**config.mk**
```make
export PLATFORM = asap7
export DESIGN_NAME = vend_credit_controller_flat
export DESIGN_NICKNAME = d
export VERILOG_FILES = /design/src/rtl/vend_pkg.sv /design/src/rtl/vend_credit_controller_if.sv /design/src/rtl/vend_change_issuer.sv /design/src/rtl/vend_credit_controller.sv /design/src/flat_wrapper.sv
export SDC_FILE = /design/constraint.sdc
export NUM_CORES = 1
export LEC_CHECK = 0
export BUFFER_PORTS_ARGS = -buffer_cell BUFx2_ASAP7_75t_R
export CORE_ASPECT_RATIO = 0.5
export CORE_MARGIN = 0.5
export CORE_UTILIZATION = 50
export CORNER = BC
export CTS_BUF_LIST = BUFx8_ASAP7_75t_R BUFx16f_ASAP7_75t_R
export DETAILED_ROUTE_END_ITERATION = 12
export PLACE_DENSITY = 0.73
export SLEW_MARGIN = 40
export SYNTH_ARGS = -nofsm -noshare
export SYNTH_HDL_FRONTEND = slang
export SYNTH_SLANG_ARGS = --single-unit
```
**constraint.sdc**
```tcl
# times in ps, capacitances in fF
create_clock -name clk -period 270 [get_ports clk]
set_clock_uncertainty 5 [all_clocks]
set_input_delay 27 -clock clk [delete_from_list [all_inputs] [get_ports clk]]
set_output_delay 27 -clock clk [all_outputs]
set_load 2 [all_outputs]
```
**src/rtl/vend_pkg.sv**
```systemverilog
// vend_pkg: shared types and constants for the vending credit controller.
//   state_t  : transaction state (IDLE, ACCEPT, VEND, CHANGE)
//   *_C      : coin values in cents
//   credit_t : credit value at the default credit width
package vend_pkg;

   typedef enum logic [1:0] {
      IDLE   = 2'd0,
      ACCEPT = 2'd1,
      VEND   = 2'd2,
      CHANGE = 2'd3
   } state_t;

   localparam int NICKEL_C  = 5;
   localparam int DIME_C    = 10;
   localparam int QUARTER_C = 25;

   localparam int CREDIT_W_DEF = 7;
   typedef logic [CREDIT_W_DEF-1:0] credit_t;

endpackage

```
**src/rtl/vend_credit_controller_if.sv**
```systemverilog
// vend_credit_controller_if: coin-acceptor, dispenser and status signals of
// the vending credit controller.
//   slave  : controller side (coins/cancel/readies in, requests/status out)
//   master : environment side (drives coins/cancel/readies)
interface vend_credit_controller_if #(
   parameter int CREDIT_W = 7
) ();
   logic                nickel;
   logic                dime;
   logic                quarter;
   logic                cancel;
   logic                vend_ready;
   logic                chg_ready;
   logic                vend_req;
   logic                chg_nickel;
   logic                chg_dime;
   logic                chg_quarter;
   logic                coin_reject;
   logic                valid;
   logic [CREDIT_W-1:0] credit;
   logic                busy;

   modport slave (
      input  nickel, dime, quarter, cancel, vend_ready, chg_ready,
      output vend_req, chg_nickel, chg_dime, chg_quarter, coin_reject,
             valid, credit, busy
   );

   modport master (
      output nickel, dime, quarter, cancel, vend_ready, chg_ready,
      input  vend_req, chg_nickel, chg_dime, chg_quarter, coin_reject,
             valid, credit, busy
   );
endinterface

```
**src/rtl/vend_change_issuer.sv**
```systemverilog
// vend_change_issuer: pays out an amount as coins, greedy largest-first.
//   clk, reset_n : clock, asynchronous active-low reset
//   start/amount : load a non-zero amount to pay out
//   chg_ready    : dispenser accepts the current coin at this edge
//   chg_*        : one-hot coin request, stable until chg_ready
//   done         : last coin is being accepted at this edge
//   remaining    : amount still to be paid
module vend_change_issuer
   import vend_pkg::*;
#(
   parameter int CREDIT_W = 7
) (
   input  logic                clk,
   input  logic                reset_n,
   input  logic                start,
   input  logic [CREDIT_W-1:0] amount,
   input  logic                chg_ready,
   output logic                chg_nickel,
   output logic                chg_dime,
   output logic                chg_quarter,
   output logic                done,
   output logic [CREDIT_W-1:0] remaining
);
   localparam logic [CREDIT_W-1:0] NICKEL_V  = CREDIT_W'(NICKEL_C);
   localparam logic [CREDIT_W-1:0] DIME_V    = CREDIT_W'(DIME_C);
   localparam logic [CREDIT_W-1:0] QUARTER_V = CREDIT_W'(QUARTER_C);

   logic                active_reg;
   logic [CREDIT_W-1:0] remaining_reg;
   logic                sel_q, sel_d, sel_n;
   logic [CREDIT_W-1:0] coin_val;

   // Selection is decoded from the remaining amount register, so the request
   // only moves at a handshake edge.
   always_comb begin
      sel_q    = remaining_reg >= QUARTER_V;
      sel_d    = !sel_q && (remaining_reg >= DIME_V);
      sel_n    = !sel_q && !sel_d;
      coin_val = sel_q ? QUARTER_V : (sel_d ? DIME_V : NICKEL_V);
   end

   always_ff @(posedge clk or negedge reset_n) begin
      if (!reset_n) begin
         active_reg    <= 1'b0;
         remaining_reg <= '0;
      end else if (start) begin
         active_reg    <= 1'b1;
         remaining_reg <= amount;
      end else if (active_reg && chg_ready) begin
         remaining_reg <= remaining_reg - coin_val;
         if (remaining_reg == coin_val)
            active_reg <= 1'b0;
      end
   end

   assign chg_quarter = active_reg && sel_q;
   assign chg_dime    = active_reg && sel_d;
   assign chg_nickel  = active_reg && sel_n;
   assign done        = active_reg && chg_ready && (remaining_reg == coin_val);
   assign remaining   = remaining_reg;

endmodule

```
**src/rtl/vend_credit_controller.sv**
```systemverilog
// vend_credit_controller: one vending transaction - accumulates coin credit,
// requests a product once credit reaches PRICE, then returns change.
//   clk, reset_n : clock, asynchronous active-low reset
//   bus (slave)  : coin pulses, cancel, dispenser handshakes, status outputs
module vend_credit_controller
   import vend_pkg::*;
#(
   parameter int PRICE    = 25,
   parameter int CREDIT_W = 7
) (
   input  logic                      clk,
   input  logic                      reset_n,
   vend_credit_controller_if.slave   bus
);
   localparam logic [CREDIT_W-1:0] PRICE_V   = CREDIT_W'(PRICE);
   localparam logic [CREDIT_W-1:0] NICKEL_V  = CREDIT_W'(NICKEL_C);
   localparam logic [CREDIT_W-1:0] DIME_V    = CREDIT_W'(DIME_C);
   localparam logic [CREDIT_W-1:0] QUARTER_V = CREDIT_W'(QUARTER_C);

   state_t              state_reg, state_next;
   logic [CREDIT_W-1:0] credit_reg, credit_next;
   logic                valid_reg, valid_next;
   logic                reject_reg, reject_next;

   logic                start;
   logic [CREDIT_W-1:0] start_amount;
   logic                issue_done;
   logic [CREDIT_W-1:0] remaining;

   logic [1:0]          coin_cnt;
   logic [CREDIT_W-1:0] coin_val;
   logic [CREDIT_W-1:0] sum;
   logic [CREDIT_W-1:0] rem;

   always_ff @(posedge clk or negedge reset_n) begin
      if (!reset_n) begin
         state_reg  <= IDLE;
         credit_reg <= '0;
         valid_reg  <= 1'b0;
         reject_reg <= 1'b0;
      end else begin
         state_reg  <= state_next;
         credit_reg <= credit_next;
         valid_reg  <= valid_next;
         reject_reg <= reject_next;
      end
   end

   always_comb begin
      state_next   = state_reg;
      credit_next  = credit_reg;
      valid_next   = 1'b0;
      reject_next  = 1'b0;
      start        = 1'b0;
      start_amount = '0;
      coin_cnt     = {1'b0, bus.nickel} + {1'b0, bus.dime} + {1'b0, bus.quarter};
      coin_val     = bus.quarter ? QUARTER_V : (bus.dime ? DIME_V : NICKEL_V);
      sum          = credit_reg + coin_val;
      rem          = credit_reg - PRICE_V;

      // A coin is refused when ambiguous (several pulses), when the
      // transaction is committed, or when it collides with cancel.
      if (coin_cnt != 2'd0)
         reject_next = (coin_cnt > 2'd1) || bus.cancel ||
                       (state_reg == VEND) || (state_reg == CHANGE);

      case (state_reg)
         IDLE, ACCEPT: begin
            if (bus.cancel) begin
               // Credit moves into the change issuer as a refund.
               if (state_reg == ACCEPT) begin
                  start        = 1'b1;
                  start_amount = credit_reg;
                  credit_next  = '0;
                  state_next   = CHANGE;
               end
            end else if (coin_cnt == 2'd1) begin
               credit_next = sum;
               state_next  = (sum >= PRICE_V) ? VEND : ACCEPT;
            end
         end
         VEND: begin
            if (bus.vend_ready) begin
               valid_next  = 1'b1;
               credit_next = '0;
               if (rem != '0) begin
                  start        = 1'b1;
                  start_amount = rem;
                  state_next   = CHANGE;
               end else begin
                  state_next = IDLE;
               end
            end
         end
         CHANGE: begin
            if (issue_done)
               state_next = IDLE;
         end
         default: state_next = IDLE;
      endcase
   end

   vend_change_issuer #(
      .CREDIT_W (CREDIT_W)
   ) u_issuer (
      .clk         (clk),
      .reset_n     (reset_n),
      .start       (start),
      .amount      (start_amount),
      .chg_ready   (bus.chg_ready),
      .chg_nickel  (bus.chg_nickel),
      .chg_dime    (bus.chg_dime),
      .chg_quarter (bus.chg_quarter),
      .done        (issue_done),
      .remaining   (remaining)
   );

   // While paying change the issuer owns the outstanding amount; credit_reg
   // is zero then, so the mux just picks whichever register holds the value.
   assign bus.credit      = (state_reg == CHANGE) ? remaining : credit_reg;
   assign bus.vend_req    = (state_reg == VEND);
   assign bus.busy        = (state_reg == VEND) || (state_reg == CHANGE);
   assign bus.valid       = valid_reg;
   assign bus.coin_reject = reject_reg;

endmodule

```
**src/flat_wrapper.sv**
```systemverilog
// flat-port wrapper written by rule: the top's interface ports become plain ports
module vend_credit_controller_flat import vend_pkg::*;
#(
   parameter int PRICE    = 25,
   parameter int CREDIT_W = 7
)
  (clk, reset_n, bus_nickel, bus_dime, bus_quarter, bus_cancel, bus_vend_ready, bus_chg_ready, bus_vend_req, bus_chg_nickel, bus_chg_dime, bus_chg_quarter, bus_coin_reject, bus_valid, bus_credit, bus_busy);
  vend_credit_controller_if #(.CREDIT_W(CREDIT_W)) bus_i ();
  input  logic clk;
  input  logic reset_n;
  input wire logic [$bits(bus_i.nickel)-1:0] bus_nickel;
  input wire logic [$bits(bus_i.dime)-1:0] bus_dime;
  input wire logic [$bits(bus_i.quarter)-1:0] bus_quarter;
  input wire logic [$bits(bus_i.cancel)-1:0] bus_cancel;
  input wire logic [$bits(bus_i.vend_ready)-1:0] bus_vend_ready;
  input wire logic [$bits(bus_i.chg_ready)-1:0] bus_chg_ready;
  output wire logic [$bits(bus_i.vend_req)-1:0] bus_vend_req;
  output wire logic [$bits(bus_i.chg_nickel)-1:0] bus_chg_nickel;
  output wire logic [$bits(bus_i.chg_dime)-1:0] bus_chg_dime;
  output wire logic [$bits(bus_i.chg_quarter)-1:0] bus_chg_quarter;
  output wire logic [$bits(bus_i.coin_reject)-1:0] bus_coin_reject;
  output wire logic [$bits(bus_i.valid)-1:0] bus_valid;
  output wire logic [$bits(bus_i.credit)-1:0] bus_credit;
  output wire logic [$bits(bus_i.busy)-1:0] bus_busy;
  assign bus_i.nickel = bus_nickel;
  assign bus_i.dime = bus_dime;
  assign bus_i.quarter = bus_quarter;
  assign bus_i.cancel = bus_cancel;
  assign bus_i.vend_ready = bus_vend_ready;
  assign bus_i.chg_ready = bus_chg_ready;
  assign bus_vend_req = bus_i.vend_req;
  assign bus_chg_nickel = bus_i.chg_nickel;
  assign bus_chg_dime = bus_i.chg_dime;
  assign bus_chg_quarter = bus_i.chg_quarter;
  assign bus_coin_reject = bus_i.coin_reject;
  assign bus_valid = bus_i.valid;
  assign bus_credit = bus_i.credit;
  assign bus_busy = bus_i.busy;
  vend_credit_controller #(.PRICE(PRICE), .CREDIT_W(CREDIT_W)) u_core (.clk(clk), .reset_n(reset_n), .bus(bus_i));
endmodule
```
==> impl_metrics.yaml, run 1 <==
outcome:
  run_status: "finished, final reports clean"
floorplanning:
  start_util_pct: 51.5
  die_h_um: 6.54
  row_count: 20
  die_x_um: 12.1
  io_pins: 22
  die_area_um2: 78.9
  coreArea_um2: 59.5
placement:
  place_inst: 340
  dp_hpwl_um: 478
  place.port_buffers: 21
  place_congestion: 0.548
critical_path:
  end_kind: "register"
  path_common_cell: "OA21x2"
  slowest_stage: "DFFASRHQNx1"
  cp.arrival_ps: 285
  critPathMaxFanout: 5
  crit_type: "reg2reg"
  r2r_slack_ps: 2
  crit_path_start_kind: "register"
  required_ps: 286
  slowest_delay_ps: 46
  crit_chain: "AND3x1 > OAI21x1 > AO21x2 > AND2x4 > FAx1 > OA21x2 > AO21x1 > XOR2x2 > OA21x2 > OA22x2"
timing:
  hold_viol_final: 0
  worstMarginPinSlew_ps: 67.1
  fin_crit_sh_pct: 99.4
  period_minus_slack_ps: 268
  setup_viol: 0
  slew_headroom_pct: 79.0
  fmax_ghz: 3.73
  rsz0062_at_grt: "true"
  timing.setup.tns_ps: 0
  drv_slew: 0
pwr:
  leakage_nw: 20.6
  power_density_nw_per_um2: 41300
  vdd_drop_max_uv: 16500
final_layout:
  drive_above_1_share_pct: 38.8
  num-fill-cells: 328
  antennaDiodeCount: 0
  regArea_um2: 7.20
  stdcell_count: 347
  final_nets: 319
  multi_input_area_um2: 20.5
  area_delta_synth_final_pct: 15.3
run:
  cap_violations: 0
drt:
  drt_iter0_markers: 76
  wl_um: 606
  via_per_inst: 7.28
  dr.pass1.iters: 2
  drtAntennaViolNets: 0
  drcViolationCount: 0
  routedWlPerCell_um: 1.75
  vias: 2526
clocking:
  cts-root-buf: "BUFx8"
  clk_latency_ps: 34
  cts.sinks: 19
  cts_tree: "done"
  cts_buffer_depth: 2
  clkTransAtPathRegs_ps: 12
  cts_buffers: 3
  htree_levels: 1
grt:
  globalRouteOverflowTotal: 0
  track_usage_pct: 9.87
  grt_pass1_vias: 2299
  grt_pass1_wl_um: 1030
  grt_max_degree: 20
synthesis:
  syn-cell-area_um2: 30.6
  ys_ff_latch: 19
  yosys_warnings: 1
  syn_avg_cell_area_um2: 0.119
  synth.distinct_cells: 39
  ys_seq_area_share_pct: 23.5
  syn_inst: 257
min_path:
  hp-class: "in2async"
-- metrics by stage --
step                util (%)  area (µm²)  hold WS, ps  worst slack [ps]  power (W)
finish                  59.4        35.3         5.53              1.72    0.00146
detailed placement      57.8        34.4         31.5             -2.64    0.00135
global route            59.4        35.3         7.03             -4.81    0.00151
global placement        57.8        34.4         31.5              4.82    0.00134
CTS                     59.1        35.2         7.23            -0.300    0.00145
floorplan                  -        31.5         5.10             -22.2    0.00118
-- power by group --
part           total [W]  internal, W  switching [W]
combinational    0.00114     0.000587       0.000555
sequential      0.000230     0.000171      0.0000590
clock          0.0000879    0.0000516      0.0000363
total            0.00146     0.000809       0.000650
-- routing by layer --
metal	GRT usage, %	wire, µm	vias to the layer above
M1	-	-	969
M2	23.4	224	1383
M3	21.2	317	155
M4	1.96	56	19
M5	1.12	7	0
M6	0	0	0
M7	0	0	-
-- cells by family after synthesis --
kind of cell	count (synthesis)	share of synthesized area, %
AOI/OAI and AO/OA	87	32.4
xor gates and xnor gates	7	3.66
adders and majority gates	4	2.43
buffers and inverters	46	9.56
DFF	19	23.5
other	1	0.143
and+or+nand+nor	93	28.3
-- worst max-delay path: cells and delay by family, from the launching register on --
kind | cells | cell delay, ps
AO/OA/AOI/OAI | 6 | 105
XOR/XNOR | 1 | 24
adder cells (fa/ha/maj) | 1 | 34
flip-flops | 1 | 46
AND/OR/NAND/NOR | 2 | 39
-- final cells by class --
class / instances / area share, %
Inverter: 28 / 3.67
Clock buffer: 3 / 1.49
Timing Repair Buffer: 46 / 10.5
Tap cell: 40 / 3.30
Clock inverter: 1 / 0.165
Sequential cell: 19 / 20.4
Multi-Input combinational cell: 191 / 58.2
Tie cell: 19 / 2.35
-- cell usage in the layout, fill, tap and decap left out, types with 3 or more instances in the layout --
cell         Yosys  layout
INVx1           26      25
BUFx3            5      24
NAND2x1         23      23
OA21x2          23      23
BUFx2            9      22
AO21x1          22      21
AND3x1          20      20
DFFASRHQNx1     19      19
TIEHIx1          1      19
OR3x1           14      14
NOR2x1          11      11
OAI21x1         11      11
AOI21x1          8       8
AND2x2           8       7
OR2x2            6       6
OA211x2          6       6
XNOR2x2          5       5
OA22x2           4       4
INVx2            1       3
AND4x1           3       3
OR4x1            3       3
AO32x1           3       3
FAx1             3       3
BUFx8            0       3
-- path summary, 6_finish.rpt --
check / start / to / cells after the start
setup / recovery: u_core.u_issuer.remaining[1] / u_core.u_issuer.remaining[4] / 10
hold / removal: reset_n / u_core.credit_reg[5] / 2
setup reg to reg: u_core.u_issuer.remaining[1] / u_core.u_issuer.remaining[4] / 10
hold reg to reg: u_core.credit_reg[4] / u_core.credit_reg[4] / 1
max in group asynchronous: reset_n / u_core.u_issuer.remaining[5] / 2
min in group clk: bus_dime / u_core.credit_reg[0] / 4
-- synthesized netlist by cell type --
library cell,instances,share of area (%)
AND4x1,3,1.0
OA22x2,4,1.9
AOI21x1,8,3.0
AO221x2,1,0.52
OA211x2,6,2.3
BUFx3,5,1.4
AND5x2,1,0.95
OA21x2,23,7.7
AO32x1,3,1.1
AND2x4,1,0.48
NOR2x1,11,3.1
AO31x2,2,1.5
FAx1,3,2.0
OAI22x1,2,0.95
INVx1,26,3.7
TIEHIx1,1,0.14
AND3x1,20,5.7
AND5x1,1,0.38
OAI21x1,11,4.2
NAND2x2,1,0.48
AO221x1,2,0.95
OR2x2,6,1.7
OR4x1,3,1.0
BUFx4f,1,0.38
AND2x2,8,2.3
OR2x6,1,0.57
DFFASRHQNx1,19,24
MAJx2,1,0.43
BUFx2,9,2.1
OA222x2,1,0.57
NAND2x1,23,6.6
INVx2,1,0.19
XNOR2x2,5,2.6
AO21x1,22,6.3
OA31x2,2,1.4
OR3x1,14,4.0
BUFx6f,3,1.4
INVx4,1,0.29
XOR2x2,2,1.0
-- timing repair --
| action | 4_1_cts | 5_1_grt |
|---|---|---|
| hold buffers | 1 | 0 |
| pin swaps | 1 | 4 |
| endpoints found under the hold margin | 19 | 0 |
| endpoints found under the setup margin | 1 | 3 |
| resized for setup | 0 | 3 |
| setup buffers | 1 | 1 |
Note: power is estimated with default switching activity, not from simulation.
==> run 2, diff against run 1 <==
CTS_BUF_LIST = BUFx16f_ASAP7_75t_R   (was BUFx8_ASAP7_75t_R BUFx16f_ASAP7_75t_R)
==> impl_metrics.yaml, run 2 (synthesis results as in run 1) <==
final_layout:
  final_common_cell: "INVx1"
  antennaDiodeCount: 0
  final_nets: 318
  area_delta_synth_final_pct: 16.5
  num-fill-cells: 321
  drive_above_1_share_pct: 38.6
  final_cell_mix: "INVx1 (25), BUFx3 (24), NAND2x1 (23), OA21x2 (23)"
critical_path:
  critPathMaxFanout: 5
  path_common_cell: "OA21x2"
  cp.arrival_ps: 278
  crit_chain: "AND3x1 > OAI21x1 > AO21x2 > AND2x4 > FAx1 > OA21x2 > AO21x1 > XOR2x2 > OA21x2 > OA22x2"
  slowest_stage: "DFFASRHQNx1"
  end_kind: "register"
  rr_worst_depth: 10
  required_ps: 280
  crit_type: "reg2reg"
  slowest_delay_ps: 45
  crit_path_start_kind: "register"
drt:
  vias: 2462
  highest_layer: "M5"
  dr.pass1.iters: 4
  wl_m3_um: 313
  drcViolationCount: 0
  wl_m4_um: 51
  m2_length_um: 233
  drt_iter0_markers: 79
  routedWlPerCell_um: 1.75
  drtAntennaViolNets: 0
  via_per_inst: 7.12
  wl_um: 606
grt:
  globalRouteOverflowTotal: 0
  grt_pass1_vias: 2314
  track_usage_pct: 9.89
  grt_pass1_wl_um: 1030
  grt_max_degree: 20
pwr:
  power_density_nw_per_um2: 42500
  p_comb_share_pct: 75.1
  power_w: 0.00152
  switchingPower_w: 0.000657
  p_sw_share_pct: 43.3
  leakage_nw: 21.0
  p_seq_share_pct: 15.2
  pwr-share-clk_pct: 9.7
  vdd_drop_max_uv: 17300
  p_int_w: 0.000861
floorplanning:
  io_pins: 22
  start_util_pct: 51.5
  row_count: 20
  die_x_um: 12.1
  die_area_um2: 78.9
  die_h_um: 6.54
  coreArea_um2: 59.5
timing:
  drv_slew: 0
  fin_crit_sh_pct: 99.3
  hold_viol_final: 0
  timing.setup.tns_ps: 0
  rsz0062_at_grt: "true"
  slew_headroom_pct: 79.0
  setup_viol: 0
  period_minus_slack_ps: 268
  worstMarginPinSlew_ps: 67.3
  fmax_ghz: 3.73
clocking:
  cts_buffer_depth: 2
  cts_tree: "done"
  clk_latency_ps: 29
  clkTransAtPathRegs_ps: 8
  cts_buffers: 3
  cts-root-buf: "BUFx16f"
  htree_levels: 1
  cts.sinks: 19
  cts_hold_buf: 0
placement:
  place.port_buffers: 21
  place_congestion: 0.548
  dp_hpwl_um: 478
min_path:
  hp-class: "in2async"
outcome:
  run_status: "finished, final reports clean"
run:
  cap_violations: 0
run 2: cell types whose count changed in the layout (fill, tap and decap cells not counted), sizes merged:
cell  delta
BUF      -1
run 2: power groups by stage:
stage | clock [W] | combinational [W] | sequential (W)
2_1_floorplan | 0 | 0.000970 | 0.000206
3_3_place_gp | 0 | 0.00111 | 0.000231
3_5_place_dp | 0 | 0.00112 | 0.000234
4_1_cts | 0.000148 | 0.00113 | 0.000230
5_1_grt | 0.000151 | 0.00118 | 0.000235
6_report | 0.000147 | 0.00114 | 0.000231
run 2: critical path, delay by kind of cell (launching register included):
kind	cells	cell delay, ps
compound gates	6	105
flops	1	45
simple gates	2	39
fa+ha+maj	1	34
xor+xnor	1	24
run 2: metrics by stage:
stage / hold WS [ps] / area, µm² / std cells / worst slack [ps] / utilization [%]
6_report: 1.11 / 35.7 / 346 / 1.90 / 60.0
5_1_grt: 1.58 / 35.7 / 346 / -4.60 / 60.0
4_1_cts: 1.98 / 35.5 / 345 / -0.194 / 59.7
3_5_place_dp: 31.5 / 34.4 / 340 / -2.64 / 57.8
3_3_place_gp: 31.5 / 34.4 / 340 / 4.82 / 57.8
2_1_floorplan: 5.10 / 31.5 / 275 / -22.2 / -
run 2: cell type report:
cell class                 count  area, µm²  area share [%]
timing repair buffer          45       3.63            10.2
clock inverter                 1     0.0583           0.163
tie                           19      0.831            2.33
inverter                      28       1.30            3.64
clock buffer                   3      0.962            2.70
multi-input combinational    191       20.5            57.6
sequential                    19       7.20            20.2
tap                           40       1.17            3.27
run 2: timing repair:
| item | in CTS | in global routing |
|---|---|---|
| setup buffers | 1 | 1 |
| setup endpoints to repair | 1 | 3 |
| pin swaps | 1 | 4 |
| gates resized for setup | 0 | 3 |
run 2: worst paths after layout:
kind | start | endpoint | slack, ps
worst min register to register | u_core.credit_reg[4] | u_core.credit_reg[4] | 45
worst min-delay path | reset_n | u_core.credit_reg[5] | 1
worst max-delay path | u_core.u_issuer.remaining[1] | u_core.u_issuer.remaining[4] | 2
min in group clk | bus_dime | u_core.credit_reg[0] | 27
max in group asynchronous | reset_n | u_core.u_issuer.remaining[3] | 244
worst max register to register | u_core.u_issuer.remaining[1] | u_core.u_issuer.remaining[4] | 2
run 2: metal layers:
metal	vias to the layer above	global-route usage, %
M1	967	-
M2	1340	23.2
M3	135	21.5
M4	20	1.96
M5	0	1.12
M6	0	0
M7	-	0
==> run 3, diff against run 2 <==
ABC_AREA = 1   (was unset)
CTS_CLUSTER_DIAMETER = 5   (was unset)
==> impl_metrics.yaml, run 3 <==
outcome:
  run_status: "finished, violations left"
  violations: "hold timing"
final_layout:
  finish.utilization_pct: 61.8
  drive_above_1_share_pct: 29.4
  final_nets: 335
  final_common_cell: "INVx1"
  antennaDiodeCount: 0
  final_cell_mix: "INVx1 (42), NOR2x1 (31), NAND2x1 (29)"
  area_delta_synth_final_pct: 18.8
  num-fill-cells: 335
  finalInstanceArea_um2: 36.9
drt:
  wl_um: 574
  routedWlPerCell_um: 1.58
  drcViolationCount: 0
  via_per_inst: 6.37
  drt_iter0_markers: 51
  drtAntennaViolNets: 0
  vias: 2313
  dr.pass1.iters: 2
synthesis:
  synthMostInstantiatedCell: "INVx1"
  synthAdderAreaFrac_pct: 2.39
  synth.distinct_cells: 33
  synth_top_flop_cell: "DFFASRHQNx1"
  netlist.area_leader.share_pct: 23.2
  synth.largest_area_cell: "DFFASRHQNx1"
  synth-async-reset-ratio_pct: 100
  synth-simple-area-share_pct: 31.4
  synth_comb_area_leader: "simple AND/OR/NAND/NOR gates"
  syn_inst: 264
  synthTopCellsByArea: "DFFASRHQNx1 (23%), OAI21x1 (9.4%), NOR2x1 (8.7%), NAND2x1 (8.2%), XOR2x2 (7.7%)"
  syn-cell-area_um2: 31.1
  ys_seq_area_share_pct: 23.2
  ys_ff_latch: 19
  synthTopCellsByCount: "INVx1 (42), NOR2x1 (31), NAND2x1 (29)"
  syn_avg_cell_area_um2: 0.118
  yosys_warnings: 1
  synth-compound-area-share_pct: 25.7
  synth-xor-area-share_pct: 7.74
clocking:
  cts_hold_buf: 0
  cts_tree: "done"
  cts.sinks: 19
  cts-root-buf: "BUFx16f"
  cts_buffers: 3
  htree_levels: 1
  clkTransAtPathRegs_ps: 8
  cts_resized: 0
  clk_latency_ps: 29
  cts_buffer_depth: 2
timing:
  setup_viol: 0
  period_minus_slack_ps: 262
  fmax_ghz: 3.82
  fin_crit_sh_pct: 97.0
  holdWs_ps: -0.153
  rsz0062_at_grt: "false"
  timing.setup.tns_ps: 0
  slew_headroom_pct: 70.7
  hold_viol_final: 2
  drv_slew: 0
  worstMarginPinSlew_ps: 93.7
pwr:
  leakage_nw: 22.1
  p_sw_share_pct: 48.7
  switchingPower_w: 0.000702
  power_density_nw_per_um2: 39000
  p_int_w: 0.000739
  vdd_drop_max_uv: 15600
  p_seq_share_pct: 14.9
  power_w: 0.00144
  pwr-share-clk_pct: 10.2
  p_comb_share_pct: 74.9
critical_path:
  crit_type: "reg2reg"
  r2r_start: "u_core.u_issuer.remaining[4]"
  required_ps: 280
  crit_path_start_kind: "register"
  cp.arrival_ps: 272
  end_kind: "register"
  critPathMaxFanout: 7
  crit_start: "u_core.u_issuer.remaining[4]"
placement:
  place_congestion: 0.521
  place_area_um2: 35.5
  dp_hpwl_um: 483
  place.port_buffers: 21
grt:
  globalRouteOverflowTotal: 0
  grt_pass1_wl_um: 975
  grt_max_degree: 20
  grt_pass1_vias: 2156
  track_usage_pct: 9.60
floorplanning:
  coreArea_um2: 59.8
  die_x_um: 12.2
  start_util_pct: 52.0
  die_area_um2: 79.9
  io_pins: 22
  die_h_um: 6.58
  row_count: 20
run:
  cap_violations: 0
min_path:
  hp-class: "in2async"
==> run 3: cell types whose count changed after synthesis, sizes merged, moves of 12 or more <==
| cell | previous run | this run |
|---|---|---|
| AND3 | 20 | 8 |
| INV | 28 | 43 |
| NOR2 | 11 | 33 |
| OA21 | 23 | 4 |
| OAI21 | 11 | 25 |
| XOR2 | 2 | 15 |
==> run 3: cell families (layout without fill, tap and decap cells) <==
group,count (synthesis),after routing
flops,19,19
simple gates,100,100
other cells,1,19
buf+inv,54,95
xor+xnor,15,15
fa+ha+maj,4,4
compound gates,71,71
==> run 3: critical path, cell delays in order, from the launching register on <==
cell and delay (ps):
DFFASRHQNx1 54, INVx1 24, NOR3x1 31, NOR2x1 24, FAx1 28, AND3x1 29, AOI21x1 10, XOR2x2 25
NAND2x1 7, AOI21x1 9
==> run 3: routing by layer <==
layer | wire length, µm | global-route usage [%] | share of wire (%)
M5 | 8 | 1.72 | 1.4
M2 | 229 | 22.7 | 40
M6 | 0 | 0 | 0
M4 | 42 | 1.69 | 7.3
M3 | 293 | 20.6 | 51
M7 | 0 | 0 | 0
==> run 3: area by class of cell <==
cell class                 count  area (µm²)  share of cell area (%)
tie                           19       0.831                    2.25
clock inverter                 1      0.0583                   0.158
inverter                      43        1.90                    5.13
multi-input combinational    190        20.9                    56.6
timing repair buffer          48        3.89                    10.5
clock buffer                   3       0.962                    2.61
sequential                    19        7.20                    19.5
tap                           40        1.17                    3.16
==> run 3: path summary, 6_finish.rpt <==
check                      slack, ps  depth (start not counted)                      endpoint
setup / recovery                   8                          9  u_core.u_issuer.remaining[6]
hold / removal                  -0.2                          1          u_core.credit_reg[0]
setup reg to reg                   8                          9  u_core.u_issuer.remaining[6]
hold reg to reg                   50                          3          u_core.credit_reg[5]
max in group asynchronous        244                          1    u_core.u_issuer.active_reg
min in group clk                  19                          3          u_core.credit_reg[0]
==> run 3: timing repair <==
action,in CTS,in global routing
endpoints found under the setup margin,0,4
setup buffers,0,4
endpoints found under the hold margin,0,0
==> run 3: power groups by stage <==
stage	clock network, W	logic [W]	registers (W)
floorplan	0	0.000909	0.000209
global placement	0	0.00105	0.000216
detailed placement	0	0.00107	0.000217
CTS	0.000147	0.00107	0.000215
global route	0.000152	0.00113	0.000218
finish	0.000147	0.00108	0.000215
==> run 3: stage by stage <==
stage	hold WS, ps	worst slack, ps	cells
2_1_floorplan	5.10	2.82	282
3_3_place_gp	30.7	9.93	355
3_5_place_dp	31.2	4.63	355
4_1_cts	1.37	8.17	359
5_1_grt	0.707	0.160	363
6_report	-0.153	7.97	363
